## src/rtl/syncgen.sv

```systemverilog
// syncgen: VGA-style raster timing generator.
//
// Produces horizontal/vertical position counters and registered sync,
// display-enable and frame-start strobes for a raster defined by the
// porch/pulse parameters. Counting is gated by the clock generator's lock
// status, which is brought into the pixel clock domain by a two-flop
// synchroniser. Losing lock parks the raster at (0,0) with idle outputs, and
// regaining lock restarts it from (0,0).
//
// Ports
//   pck      in   pixel clock (only clock)
//   rst_n    in   asynchronous active-low reset
//   locked   in   clock-generator lock, asynchronous to pck
//   hcnt     out  [9:0] horizontal position within the line
//   vcnt     out  [9:0] vertical line within the frame
//   hsync    out  horizontal sync, active low
//   vsync    out  vertical sync, active low
//   disp_en  out  high while (hcnt, vcnt) lies in the visible area
//   frame    out  one-cycle pulse as the raster steps into (0,0)
module syncgen #(
  parameter int unsigned HVISIBLE = 640,
  parameter int unsigned HFRONT   = 16,
  parameter int unsigned HWIDTH   = 96,
  parameter int unsigned HBACK    = 48,
  parameter int unsigned VVISIBLE = 480,
  parameter int unsigned VFRONT   = 10,
  parameter int unsigned VWIDTH   = 2,
  parameter int unsigned VBACK    = 33
) (
  input  logic       pck,
  input  logic       rst_n,
  input  logic       locked,
  output logic [9:0] hcnt,
  output logic [9:0] vcnt,
  output logic       hsync,
  output logic       vsync,
  output logic       disp_en,
  output logic       frame
);

  localparam int unsigned HPERIOD = HVISIBLE + HFRONT + HWIDTH + HBACK;
  localparam int unsigned VPERIOD = VVISIBLE + VFRONT + VWIDTH + VBACK;

  localparam logic [9:0] HLast    = 10'(HPERIOD - 1);
  localparam logic [9:0] VLast    = 10'(VPERIOD - 1);
  localparam logic [9:0] HVis     = 10'(HVISIBLE);
  localparam logic [9:0] VVis     = 10'(VVISIBLE);
  localparam logic [9:0] HSyncBeg = 10'(HVISIBLE + HFRONT);
  localparam logic [9:0] HSyncEnd = 10'(HVISIBLE + HFRONT + HWIDTH - 1);
  localparam logic [9:0] VSyncBeg = 10'(VVISIBLE + VFRONT);
  localparam logic [9:0] VSyncEnd = 10'(VVISIBLE + VFRONT + VWIDTH - 1);

  typedef enum logic [0:0] {StIdle, StRun} state_e;

  logic       sync1_q, sync2_q;
  logic       run;
  state_e     state_q, state_d;
  logic [9:0] hcnt_q, hcnt_d;
  logic [9:0] vcnt_q, vcnt_d;
  logic       hsync_q, hsync_d;
  logic       vsync_q, vsync_d;
  logic       disp_en_q, disp_en_d;
  logic       frame_q, frame_d;
  logic       hwrap, vwrap;

  // Two-flop synchroniser for the asynchronous lock status.
  always_ff @(posedge pck or negedge rst_n) begin
    if (!rst_n) begin
      sync1_q <= 1'b0;
      sync2_q <= 1'b0;
    end else begin
      sync1_q <= locked;
      sync2_q <= sync1_q;
    end
  end

  assign run   = sync2_q;
  assign hwrap = (hcnt_q == HLast);
  assign vwrap = (vcnt_q == VLast);

  // Outputs are decoded from the next counter values and registered together
  // with the counters, so every strobe lines up with the position it
  // describes and none of them is a combinational decode.
  always_comb begin
    state_d   = state_q;
    hcnt_d    = '0;
    vcnt_d    = '0;
    hsync_d   = 1'b1;
    vsync_d   = 1'b1;
    disp_en_d = 1'b0;
    frame_d   = 1'b0;

    unique case (state_q)
      // The first run cycle presents (0,0) rather than incrementing, so the
      // raster always starts from the origin after reset or re-lock.
      StIdle: begin
        if (run) begin
          state_d = StRun;
        end
      end
      StRun: begin
        if (!run) begin
          state_d = StIdle;
        end else begin
          if (hwrap) begin
            hcnt_d = '0;
            vcnt_d = vwrap ? 10'd0 : vcnt_q + 10'd1;
          end else begin
            hcnt_d = hcnt_q + 10'd1;
            vcnt_d = vcnt_q;
          end
          frame_d = hwrap && vwrap;
        end
      end
      default: begin
        state_d = StIdle;
      end
    endcase

    if (state_d == StRun) begin
      hsync_d   = !((hcnt_d >= HSyncBeg) && (hcnt_d <= HSyncEnd));
      vsync_d   = !((vcnt_d >= VSyncBeg) && (vcnt_d <= VSyncEnd));
      disp_en_d = (hcnt_d < HVis) && (vcnt_d < VVis);
    end
  end

  always_ff @(posedge pck or negedge rst_n) begin
    if (!rst_n) begin
      state_q   <= StIdle;
      hcnt_q    <= '0;
      vcnt_q    <= '0;
      hsync_q   <= 1'b1;
      vsync_q   <= 1'b1;
      disp_en_q <= 1'b0;
      frame_q   <= 1'b0;
    end else begin
      state_q   <= state_d;
      hcnt_q    <= hcnt_d;
      vcnt_q    <= vcnt_d;
      hsync_q   <= hsync_d;
      vsync_q   <= vsync_d;
      disp_en_q <= disp_en_d;
      frame_q   <= frame_d;
    end
  end

  assign hcnt    = hcnt_q;
  assign vcnt    = vcnt_q;
  assign hsync   = hsync_q;
  assign vsync   = vsync_q;
  assign disp_en = disp_en_q;
  assign frame   = frame_q;

endmodule

```

## config.mk

```make
export PLATFORM = ihp-sg13g2
export DESIGN_NAME = syncgen
export DESIGN_NICKNAME = d
export VERILOG_FILES = /design/src/rtl/syncgen.sv
export SDC_FILE = /design/constraint.sdc
export NUM_CORES = 1
export LEC_CHECK = 0
export ABC_AREA = 1
export BUFFER_PORTS_ARGS = -buffer_cell sg13g2_buf_4
export CORE_UTILIZATION = 54
export DETAILED_ROUTE_END_ITERATION = 6
export PLACE_DENSITY = 0.85
export SYNTH_ARGS = -nofsm -noshare
export SYNTH_HDL_FRONTEND = slang
export SYNTH_SLANG_ARGS = --single-unit
```

## constraint.sdc

```tcl
create_clock -name pck -period 1.5 [get_ports pck]
set_input_delay 0 -clock pck [delete_from_list [all_inputs] [get_ports pck]]
set_output_delay 0 -clock pck [all_outputs]
set_load 0.005 [all_outputs]
```

# [Word-level counts from Yosys, hierarchy flattened]
# Index checks and enable logic that the tools add are counted.
[word_totals] reg_bits=27 input_bits=3 output_inout_bits=24 wordCells=38
[op_classes] add_sub_neg=2 magnitude_cmp=6 eq_ne=2 mux=13 reduce_logical=6
[ops] operator="$mux 10" n=7
[ops] operator="$add 10x1->10 const B" n=2
[ops] operator="$eq 10x10->1 const B" n=2
[ops] operator="$ge 10x10->1 const B" n=1
[ops] operator="$ge 10x9->1 const B" n=1
[ops] operator="$le 10x10->1 const B" n=1
[ops] operator="$le 10x9->1 const B" n=1
[ops] operator="$lt 10x10->1 const B" n=1
[ops] operator="$lt 10x9->1 const B" n=1
[ops] operator="$mux 1" n=6
[ops] operator="$logic_and 1x1->1" n=4
[ops] operator="$logic_not 1->1" n=2

# [Logic depth before layout (Yosys ltp)]
# Gate-level depths: netlist (run 1).
[depth] depth_word=9 ltp_mapped=13

# [Worst setup path before layout (run 1)]
# OpenSTA, ideal clock, no wires.
[synth_timing] kind="reg-to-reg" from="reg hcnt_q[0] (netlist: hcnt[0])" to="reg vsync_q (netlist: vsync)" arrival_ns=1.094 required_time_ns=1.379 slack_ns=0.286 stages_incl_launch_ff=12 synth_period_minus_slack_ns=1.214 path_cell_list="dfrbpq_1 nand3_1 nor3_2 nand4_1 inv_2 nand2_1 nand2_1 nand2_1 nor2_1 nor2b_1 nand2_1 nor2_1"
[synth_between] elab_chain_cells=8 elab_cells_between_ends=9 classes_between="order compare (2); eq/ne (1); mux (4); reduce/logical (2)"
[synth_lines] item="start, declared" line_no="58" text="logic [9:0] hcnt_q, hcnt_d;"
[synth_lines] item="start signal, assigned" line_no="138" text="hcnt_q <= hcnt_d;"
[synth_lines] item="$eq 10x10->1 (*)" line_no="78" text="assign hwrap = (hcnt_q == HLast);"
[synth_lines] item="$mux 10 (*)" line_no="105" text="if (hwrap) begin"
[synth_lines] item="$mux 10 (*)" line_no="102" text="if (!run) begin"
[synth_lines] item="$mux 10 (*)" line_no="93" text="unique case (state_q)"
[synth_lines] item="$ge 10x9->1 or $le 10x9->1 (tied branches)" line_no="122" text="vsync_d = !((vcnt_d >= VSyncBeg) && (vcnt_d <= VSyncEnd));"
[synth_lines] item="$logic_and 1x1->1 (*)" line_no="122"
[synth_lines] item="$logic_not 1->1 (*)" line_no="122"
[synth_lines] item="$mux 1 (*)" line_no="120" text="if (state_d == StRun) begin"
[synth_lines] item="end signal, assigned" line_no="141" text="vsync_q <= vsync_d;"
[synth_lines] item="end, declared" line_no="61" text="logic vsync_q, vsync_d;"
# Every way passes the cells marked *; elsewhere a longest branch is shown, timed or not.

# [Final worst setup path (run 1)]
[layout_timing] from="reg hcnt_q[0] (netlist: hcnt[0])" to="reg disp_en_q (netlist: disp_en)"
[layout_between] elab_chain_cells=7 elab_cells_between_ends=12 classes_between="add/sub (1); order compare (2); eq/ne (1); mux (7); reduce/logical (1)"
[layout_lines] item="$eq 10x10->1" line_no="78"
[layout_lines] item="$mux 10" line_no="105"
[layout_lines] item="$mux 10" line_no="102"
[layout_lines] item="$mux 10" line_no="93"
[layout_lines] item="via vcnt_d[9]" line_no="59" text="logic [9:0] vcnt_q, vcnt_d;"
[layout_lines] item="$lt 10x9->1" line_no="123" text="disp_en_d = (hcnt_d < HVis) && (vcnt_d < VVis);"
[layout_lines] item="$logic_and 1x1->1" line_no="123"
[layout_lines] item="$mux 1" line_no="120"
[layout_lines] item="via disp_en_d" line_no="62" text="logic disp_en_q, disp_en_d;"
[layout_lines] item="end signal, assigned" line_no="142" text="disp_en_q <= disp_en_d;"
[layout_lines] item="end, declared" line_no="62"
# The timed path passes the listed nets, and every way through them passes these cells.

==> impl_metrics.py, run 1 <==
metrics = {
    "synth": {
        "syn_area_sq_mm": 0.00236,
        "synthMuxAreaShare_pct": 0,
        "synth_area_per_cell_sq_um": 15.4,
        "ys_seq_area_share_pct": 56.1,
        "yosysMostFrequentCell": "nor2_1",
        "synth_compound_area_share_pct": 1.00,
        "synthSimpleGateAreaFrac_pct": 35.4,
        "synth_cell_types": 21,
        "synth_xor_area_share_pct": 0.615,
        "synth_seq_cells": 27,
        "yosysWarnings": 1,
        "synth_flop_cell": "dfrbpq_1",
        "synth_top_area_share_pct": 56.1,
        "syn_inst": 153,
        "ys_top_cells_by_count": "nor2_1 (33), dfrbpq_1 (27), inv_1 (26)",
        "synth_top_area_cell": "dfrbpq_1",
        "synth_nets": 156,
        "synth_comb_area_leader": "simple AND/OR/NAND/NOR gates",
        "ys_top_cells_by_area": "dfrbpq_1 (56%), nor2_1 (10%), inv_1 (6.0%), nor3_1 (5.8%), nand2_1 (4.9%)",
    },
    "setup_path": {
        "cp_max_fo": 5,
        "path_class": "reg2reg",
        "end_kind": "flip-flop",
        "crit_arrival_ns": 1.63,
        "crit_required_ns": 1.60,
        "reg2reg_slack_ns": -0.03,
        "startpoint_type": "flip-flop",
    },
    "clock_network": {
        "cts_tree": "built",
        "clk_path_buf_depth": 2,
        "root_buffer": "buf_2",
        "clk_latency_ns": 0.21,
        "clkSinkCount": 27,
        "cts_inserted_buffers": 5,
        "htreeDepth": 2,
        "clk_pin_slew_ns": 0.07,
    },
    "power_and_ir_drop": {
        "p_int_mw": 1.05,
        "total_power_mw": 1.22,
        "switchingPower_mw": 0.164,
        "p_per_area_mw_per_mm2": 403,
        "leakagePower_nw": 93.4,
        "pwr-share-seq_pct": 79.9,
        "peakVddDrop_uv": 2320,
        "clkPwrFrac_pct": 17.1,
        "swShare_pct": 13.5,
        "comb_power_share_pct": 3.0,
    },
    "sta": {
        "post-route-min-period_ns": 1.53,
        "fmax_mhz": 652,
        "finalSetupTns_ns": -0.0546,
        "hold_viol": 0,
        "rsz0062_at_grt": "true",
        "layout_setup_ws_ns": -0.0343,
        "maxSlewViolCount": 0,
        "setup_viol": 2,
        "fin_skew_ns": 0.00806,
        "relSlewSlack_pct": 86.7,
        "period_share_pct": 102,
        "tightest_slew_ns": 0.333,
        "drv_fanout": 0,
    },
    "routing": {
        "drc": 0,
        "drtPass1Iterations": 4,
        "routed_wl_mm": 4.68,
        "via_per_inst": 5.91,
        "vias": 1223,
        "avgRoutedWirePerCell_um": 22.6,
        "drt_iter0_markers": 90,
        "drtAntennaViolNets": 0,
    },
    "global_route": {
        "busiest_layer": "Metal2",
        "grt_pass1_vias": 1143,
        "grt.overflow.total": 0,
        "grtUsagemetal2_pct": 17.1,
        "grt_pass1_wl_mm": 7.01,
        "grt_usage_pct": 6.12,
        "grtUsagemetal3_pct": 8.26,
        "grt_max_degree": 9,
        "metal4_usage_pct": 0.473,
        "antenna_found_initial": 0,
    },
    "floorplanning": {
        "die-area_sq_mm": 0.0102,
        "die_y_um": 101,
        "io_pins": 27,
        "nWellTaps": 0,
        "num_rows": 17,
        "die_w_um": 101,
        "core-area_sq_mm": 0.00423,
        "start_util_pct": 55.8,
    },
    "run_status": {
        "outcome": "finished, violations left",
        "violations": "negative setup slack",
    },
    "final_layout": {
        "stdcell_area_sq_mm": 0.00301,
        "drive_gt1_share_pct": 29.5,
        "nets": 211,
        "antennaDiodeCount": 0,
        "area_growth_pct": 27.8,
    },
    "place": {
        "place_area_sq_mm": 0.00277,
        "dp_slack_ns": 0.0561,
        "portBuffers": 26,
        "dp_hpwl_mm": 3.36,
        "gp_congestion": 0.492,
    },
    "hold_path": {
        "hold_class": "reg2reg",
    },
    "run": {
        "cap_violations": 0,
    },
}
-- cell usage in the layout (no fill, tap or decap) --
cell and n:
a21oi_2 1, nor3_2 7, nor4_1 3, nor2_1 28, nand4_1 3, inv_2 2, nor2b_2 3, inv_1 27
nor2_2 8, nand3_1 6, buf_4 26, dlygate4sd3_1 2, or2_1 1, xnor2_1 1, a21oi_1 1, nor3_1 14
nand2_2 4, buf_1 20, nand3b_1 1, dfrbpq_1 23, and2_1 2, buf_2 6, dfrbpq_2 4, nand2_1 14
-- logic make-up after synthesis --
logic type / count (synthesis)
buf+inv: 29
compound gates: 2
xor+xnor: 1
flops: 27
simple gates: 94
-- flip-flops by register name, indices dropped and copies added (netlist names) --
register  cells
frame         1
run           1
vsync         1
sync1_q       1
vcnt         10
hcnt         10
hsync         1
state_q       1
disp_en       1
-- worst paths after layout --
kind                              startpoint                end  cells past startpoint
min                        sync1_q$_DFF_PN0_      run$_DFF_PN0_                      0
min in group asynchronous              rst_n  vcnt[9]$_DFF_PN0_                      2
max in group asynchronous              rst_n    frame$_DFF_PN0_                      4
min reg2reg                sync1_q$_DFF_PN0_      run$_DFF_PN0_                      0
max                        hcnt[0]$_DFF_PN0_  disp_en$_DFF_PN0_                      9
max reg2reg                hcnt[0]$_DFF_PN0_  disp_en$_DFF_PN0_                      9
-- routing by layer --
layer   part of all wire (%)  vias up  wire length (um)
Metal1                     -      609                 -
Metal2                    53      543              2480
Metal3                    37       69              1750
Metal4                   9.5        2               446
Metal5                 0.021        -                 1
-- through the flow --
step                hold slack (ns)  util (%)  std cells
floorplan                    0.0322         -        153
global placement             0.0924      65.5        183
detailed placement           0.0927      65.5        183
CTS                           0.210      67.5        191
global route                  0.218      71.3        207
finish                        0.207      71.3        207
-- repair_timing --
item / 4_1_cts / 5_1_grt
setup buffers: 0 / 16
endpoints found under the hold margin: 6 / 0
endpoints found under the setup margin: 0 / 7
hold buffers: 2 / 0
resized for setup: 0 / 14
-- layout make-up --
type                            instances  area, sq um
Clock buffer                            5         45.4
Multi-Input combinational cell         97          913
Sequential cell                        27         1330
Clock inverter                          1         5.44
Timing Repair Buffer                   49          564
Fill cell                             196         1210
Inverter                               28          156
-- worst max-delay path: stages (launching register included) --
cell and delay (ns):
dfrbpq_2 0.23, nand2_2 0.06, nor2b_2 0.06, nand3_1 0.15, nor3_2 0.16, nand4_1 0.21
nor3_2 0.21, nand3_1 0.15, a21oi_2 0.14, nor2_2 0.06
-- power groups by stage --
stage	combinational (mW)	sequential, mW	clock, mW
2_1_floorplan	0.00975	0.990	0
3_3_place_gp	0.0307	0.990	0
3_5_place_dp	0.0321	0.990	0
4_1_cts	0.0353	0.969	0.215
5_1_grt	0.0411	0.968	0.235
6_report	0.0363	0.971	0.208
Note: power is estimated with default switching activity, not from simulation.
==> run 2: changes to the inputs <==
==> config.mk (replaced) <==
export PLATFORM = ihp-sg13g2
export DESIGN_NAME = syncgen
export DESIGN_NICKNAME = d
export VERILOG_FILES = /design/src/rtl/syncgen.sv
export SDC_FILE = /design/constraint.sdc
export NUM_CORES = 1
export LEC_CHECK = 0
export BUFFER_PORTS_ARGS = -buffer_cell sg13g2_buf_4
export CORE_UTILIZATION = 55
export DETAILED_ROUTE_END_ITERATION = 6
export PLACE_DENSITY = 0.86
export RECOVER_POWER = 50
export SYNTH_ARGS = -nofsm -noshare
export SYNTH_HDL_FRONTEND = slang
export SYNTH_SLANG_ARGS = --single-unit
==> run 2 against run 1 <==
  * The flow now finishes without violations
  * Hold slack gained 0.0047 ns
  * First-iteration DRC count fell by 6.7%
  * Clock power grew 2%
  * Die area is 0.40% higher
  * Combinational power fell by 11%
  * Cell count decreased by 13%
  * Count of clock-buffer cells in the layout unchanged
  * Largest power group unchanged
  * Highest routed layer unchanged
==> impl_metrics.py, run 2 <==
metrics = {
    "sta": {
        "post-route-min-period_ns": 1.43,
        "tightest_slew_ns": 0.264,
        "fin_skew_ns": 0.00752,
        "fin_hold_ws_ns": 0.212,
        "fmax_mhz": 700,
        "setup_viol": 0,
        "drv_fanout": 0,
        "maxSlewViolCount": 0,
        "relSlewSlack_pct": 89.5,
        "period_share_pct": 95.2,
        "hold_viol": 0,
    },
    "run_status": {
        "outcome": "finished, final reports clean",
    },
    "routing": {
        "dr_wl_metal3_mm": 1.62,
        "drtPass1Iterations": 4,
        "routed_wl_mm": 4.26,
        "via_per_inst": 6.25,
        "drt_iter0_markers": 84,
        "avgRoutedWirePerCell_um": 23.6,
        "metal4_length_um": 195,
        "drt-metal2-wl_mm": 2.42,
        "vias": 1125,
        "drtAntennaViolNets": 0,
        "drc": 0,
    },
    "global_route": {
        "grt_max_degree": 9,
        "grt_usage_pct": 5.75,
        "grt_pass1_wl_mm": 6.65,
        "antenna_found_initial": 0,
        "grt.overflow.total": 0,
        "grt_pass1_vias": 1048,
    },
    "clock_network": {
        "clk_path_buf_depth": 2,
        "cts_inserted_buffers": 5,
        "root_buffer": "buf_2",
        "cts_tree": "built",
        "clk_pin_slew_ns": 0.07,
        "htreeDepth": 2,
        "clkSinkCount": 27,
        "clk_latency_ns": 0.21,
    },
    "synth": {
        "synth_cell_types": 28,
        "ys_top_cells_by_count": "dfrbpq_1 (27), nor2_1 (22), nand2_1 (9)",
        "yosysMostFrequentCell": "dfrbpq_1",
        "ys_seq_area_share_pct": 54.7,
        "syn_area_sq_mm": 0.00242,
        "synth_nets": 142,
        "synth_top_area_cell": "dfrbpq_1",
        "syn_inst": 139,
        "synth_flop_cell": "dfrbpq_1",
        "synth_area_per_cell_sq_um": 17.4,
        "yosysWarnings": 1,
        "ys_top_cells_by_area": "dfrbpq_1 (55%), nor2_1 (6.6%), xnor2_1 (4.8%), xor2_1 (3.6%), o21ai_1 (3.0%)",
        "synth_top_area_share_pct": 54.7,
        "synth_seq_cells": 27,
    },
    "floorplanning": {
        "num_rows": 17,
        "core-area_sq_mm": 0.00423,
        "die_y_um": 101,
        "die-area_sq_mm": 0.0103,
        "start_util_pct": 57.2,
        "io_pins": 27,
        "die_w_um": 101,
        "nWellTaps": 0,
    },
    "final_layout": {
        "area_growth_pct": 20.6,
        "fillCellCount": 204,
        "multi_input_area_sq_um": 998,
        "nets": 184,
        "drive_gt1_share_pct": 6.67,
        "antennaDiodeCount": 0,
        "regArea_sq_mm": 0.00132,
        "mostFrequentLayoutCell": "dfrbpq_1",
        "finish.utilization_pct": 69.0,
        "final_cell_mix": "dfrbpq_1 (27), dlygate4sd2_1 (24), nor2_1 (22)",
    },
    "hold_path": {
        "hp-start": "sync1_q$_DFF_PN0_",
        "hold_class": "reg2reg",
        "hold_end": "run$_DFF_PN0_",
        "hold-path-cell-count": 0,
    },
    "power_and_ir_drop": {
        "leakagePower_nw": 95.1,
        "peakVddDrop_uv": 3800,
        "p_per_area_mw_per_mm2": 417,
    },
    "place": {
        "portBuffers": 26,
        "dp_hpwl_mm": 3.14,
        "gp_congestion": 0.485,
    },
    "setup_path": {
        "crit_arrival_ns": 1.50,
        "reg2reg_slack_ns": 0.07,
        "worstPathCellList": "and4_1 > nand4_1 > o21ai_1 > buf_2 > a21oi_2 > nor4_2",
        "path_class": "reg2reg",
        "crit_required_ns": 1.57,
        "startpoint_type": "flip-flop",
        "r2r_start": "hcnt[0]$_DFF_PN0_",
        "end_kind": "flip-flop",
        "critPathSlowestCell": "nand4_1",
        "cp_max_fo": 6,
        "rr_worst_depth": 6,
        "worstReg2RegEnd": "disp_en$_DFF_PN0_",
        "critical-path-max-stage-delay_ns": 0.27,
    },
    "run": {
        "cap_violations": 0,
    },
}
[run 2: changes by cell type after synthesis, moves of 5 or more]
cell,delta
inv_1,-18
nor2_1,-11
nor3_1,-8
o21ai_1,+8
nand2_1,-7
xnor2_1,+7
xor2_1,+6
and2_1,+5
nor3_2,-5
[run 2: layer usage]
layer | part of all wire, % | global-route usage [%]
Metal2 | 57 | 16.4
Metal4 | 4.6 | 0.0473
Metal5 | 0.40 | 0
Metal3 | 38 | 7.78
[run 2: layout make-up]
type | count | share of cell area, %
multi-input cells | 99 | 34.2
inverters | 8 | 1.49
flip-flops and latches | 27 | 45.4
repair buffers | 40 | 17.1
clock inverters | 1 | 0.187
clock buffers | 5 | 1.56
[run 2: cells by family after synthesis]
group                  share of synthesized area (%)
AO/OA/AOI/OAI                                   7.06
flip-flops                                      54.7
XOR/XNOR                                        8.41
AND/OR/NAND/NOR                                 25.8
buffers and inverters                           3.98
[run 2: per-stage QoR]
stage	setup slack (ns)	power [mW]	std cells	cell area [sq um]	TNS [ns]
floorplan	0.263	0.999	139	2420	0
detailed placement	0.0605	1.02	168	2800	0
finish	0.0723	1.21	180	2910	0
global route	-0.00434	1.24	180	2910	-0.00545
global placement	0.147	1.02	168	2800	0
CTS	0.0468	1.22	175	2870	0
[run 2: worst max path at each step]
stage	startpoint	end	slack, ns	cells past startpoint
after floorplan	hcnt[0]$_DFF_PN0_	vsync$_DFF_PN1_	0.26	6
after global placement	hcnt[0]$_DFF_PN0_	disp_en$_DFF_PN0_	0.15	5
after detailed placement	hcnt[0]$_DFF_PN0_	disp_en$_DFF_PN0_	0.06	5
after CTS	hcnt[0]$_DFF_PN0_	disp_en$_DFF_PN0_	0.05	5
after global routing	hcnt[0]$_DFF_PN0_	disp_en$_DFF_PN0_	-0.004	6
final	hcnt[0]$_DFF_PN0_	disp_en$_DFF_PN0_	0.07	6
[run 2: power by group]
part / internal [mW] / total [mW] / switching [mW]
combinational: 0.0131 / 0.0323 / 0.0191
sequential: 0.966 / 0.970 / 0.00368
clock: 0.0692 / 0.212 / 0.143
[run 2: critical path, delay by kind of cell (launching register included)]
| family | cells | cell delay, ns |
|---|---|---|
| AND/OR/NAND/NOR | 3 | 0.68 |
| flip-flops | 1 | 0.26 |
| buffers and inverters | 1 | 0.13 |
| AO/OA/AOI/OAI | 2 | 0.22 |
[run 2: repair_timing]
item | 4_1_cts | 5_1_grt
setup buffers | 0 | 4
setup endpoints to repair | 0 | 2
gates resized for setup | 0 | 0
hold buffers | 1 | 1
endpoints found under the hold margin | 1 | 6
==> run 3: changes to the inputs <==
--- a/config.mk
+++ b/config.mk
@@ -5,10 +5,11 @@
 export SDC_FILE = /design/constraint.sdc
 export NUM_CORES = 1
 export LEC_CHECK = 0
+export ABC_AREA = 1
 export BUFFER_PORTS_ARGS = -buffer_cell sg13g2_buf_4
-export CORE_UTILIZATION = 55
+export CORE_UTILIZATION = 54
 export DETAILED_ROUTE_END_ITERATION = 6
-export PLACE_DENSITY = 0.86
+export PLACE_DENSITY = 0.85
 export RECOVER_POWER = 50
 export SYNTH_ARGS = -nofsm -noshare
 export SYNTH_HDL_FRONTEND = slang
==> run 3 against run 2 <==
  * The run now ends with negative setup slack unresolved
  * Largest power group unchanged
  * Setup slack lost 0.11 ns
  * Cell area rose by 3.1%
  * Core utilization grew 2.1 points
  * Die area is 0.39% lower
  * Total power about the same
  * Critical path type unchanged
  * Register-to-register slack lost 0.11 ns
==> impl_metrics.py, run 3 (synthesis gave the netlist of run 1 again) <==
metrics = {
    "routing": {
        "drtAntennaViolNets": 0,
        "via_per_inst": 5.97,
        "avgRoutedWirePerCell_um": 22.7,
        "drc": 0,
        "routed_wl_mm": 4.70,
        "drtPass1Iterations": 4,
        "drt_iter0_markers": 113,
        "vias": 1236,
    },
    "setup_path": {
        "end_kind": "flip-flop",
        "path_class": "reg2reg",
        "crit_required_ns": 1.60,
        "crit_arrival_ns": 1.64,
        "r2r_start": "hcnt[0]$_DFF_PN0_",
        "rr_worst_depth": 9,
        "worstReg2RegEnd": "disp_en$_DFF_PN0_",
        "cp_max_fo": 5,
        "startpoint_type": "flip-flop",
        "reg2reg_slack_ns": -0.04,
    },
    "hold_path": {
        "hold_class": "reg2reg",
        "hold_end": "run$_DFF_PN0_",
        "hold-path-cell-count": 0,
        "hp-start": "sync1_q$_DFF_PN0_",
    },
    "final_layout": {
        "area_growth_pct": 27.4,
        "mostFrequentLayoutCell": "nor2_1",
        "fillCellCount": 198,
        "nets": 211,
        "drive_gt1_share_pct": 26.6,
        "final_cell_mix": "nor2_1 (28), inv_1 (27), dfrbpq_1 (23)",
        "finish.utilization_pct": 71.1,
        "regArea_sq_mm": 0.00133,
        "multi_input_area_sq_um": 913,
        "antennaDiodeCount": 0,
    },
    "global_route": {
        "grt_max_degree": 9,
        "metal4_usage_pct": 0.473,
        "busiest_layer": "Metal2",
        "grt_usage_pct": 6.12,
        "grt_pass1_wl_mm": 7.01,
        "antenna_found_initial": 0,
        "grtUsagemetal3_pct": 8.26,
        "grt.overflow.total": 0,
        "grt_pass1_vias": 1143,
        "grtUsagemetal2_pct": 17.1,
    },
    "sta": {
        "setup_viol": 3,
        "relSlewSlack_pct": 86.8,
        "post-route-min-period_ns": 1.54,
        "period_share_pct": 103,
        "fin_hold_ws_ns": 0.207,
        "hold_viol": 0,
        "rsz0062_at_grt": "true",
        "fmax_mhz": 649,
        "drv_fanout": 0,
        "tightest_slew_ns": 0.330,
        "maxSlewViolCount": 0,
        "layout_setup_ws_ns": -0.0407,
        "fin_skew_ns": 0.00994,
    },
    "clock_network": {
        "clk_pin_slew_ns": 0.07,
        "clk_path_buf_depth": 2,
        "cts_tree": "built",
        "htreeDepth": 2,
        "cts_inserted_buffers": 5,
        "root_buffer": "buf_2",
        "clkSinkCount": 27,
        "clk_latency_ns": 0.21,
    },
    "floorplanning": {
        "num_rows": 17,
        "io_pins": 27,
        "die_y_um": 101,
        "core-area_sq_mm": 0.00423,
        "start_util_pct": 55.8,
        "nWellTaps": 0,
        "die-area_sq_mm": 0.0102,
        "die_w_um": 101,
    },
    "power_and_ir_drop": {
        "total_power_mw": 1.21,
        "leakagePower_nw": 92.9,
        "p_per_area_mw_per_mm2": 404,
        "peakVddDrop_uv": 2320,
    },
    "run": {
        "cap_violations": 0,
    },
    "place": {
        "dp_hpwl_mm": 3.36,
        "gp_congestion": 0.492,
        "dp_slack_ns": 0.0561,
        "portBuffers": 26,
    },
    "run_status": {
        "outcome": "finished, violations left",
        "violations": "negative setup slack",
    },
}
-- run 3: power by group --
part | total, mW | switching [mW] | internal [mW]
Sequential | 0.970 | 0.00303 | 0.967
Combinational | 0.0347 | 0.0216 | 0.0130
Clock | 0.210 | 0.140 | 0.0692
Total | 1.21 | 0.165 | 1.05
-- run 3: per-stage QoR --
stage | cell area [sq um] | TNS, ns | instances
2_1_floorplan | 2360 | 0 | 153
3_3_place_gp | 2770 | 0 | 183
3_5_place_dp | 2770 | 0 | 183
4_1_cts | 2850 | 0 | 191
5_1_grt | 3000 | -0.454 | 207
6_report | 3000 | -0.0681 | 207
-- run 3: worst max-delay path by stage --
stage / end / cells after the start / from
floorplan: vsync$_DFF_PN1_ / 11 / hcnt[0]$_DFF_PN0_
global placement: vcnt[7]$_DFF_PN0_ / 8 / hcnt[0]$_DFF_PN0_
detailed placement: vsync$_DFF_PN1_ / 10 / hcnt[0]$_DFF_PN0_
CTS: disp_en$_DFF_PN0_ / 10 / hcnt[0]$_DFF_PN0_
global route: disp_en$_DFF_PN0_ / 12 / hcnt[8]$_DFF_PN0_
finish: disp_en$_DFF_PN0_ / 9 / hcnt[0]$_DFF_PN0_
-- run 3: final cells by class --
type / instances / share of cell area, %
flip-flops and latches: 27 / 44.3
multi-input cells: 97 / 30.4
repair buffers: 49 / 18.5
inverters: 28 / 5.19
clock buffers: 5 / 1.51
clock inverters: 1 / 0.181
-- run 3: metal layers --
layer / vias to the layer above / wire length [um]
Metal1: 609 / -
Metal2: 553 / 2490
Metal3: 72 / 1760
Metal4: 2 / 452
Metal5: - / 1
-- run 3: critical path, stage by stage (launching register included) --
cell	delay (ns)
dfrbpq_2	0.23
nand2_2	0.06
nor2b_2	0.06
nand3_1	0.15
nor3_2	0.16
nand4_1	0.21
nor3_2	0.21
nand3_1	0.15
a21oi_2	0.14
nor2_2	0.06
-- run 3: timing repair --
item / 4_1_cts / 5_1_grt
hold endpoints to repair: 6 / 0
endpoints found under the setup margin: 0 / 7
setup buffers: 0 / 16
resized for setup: 0 / 14
hold buffers: 2 / 0
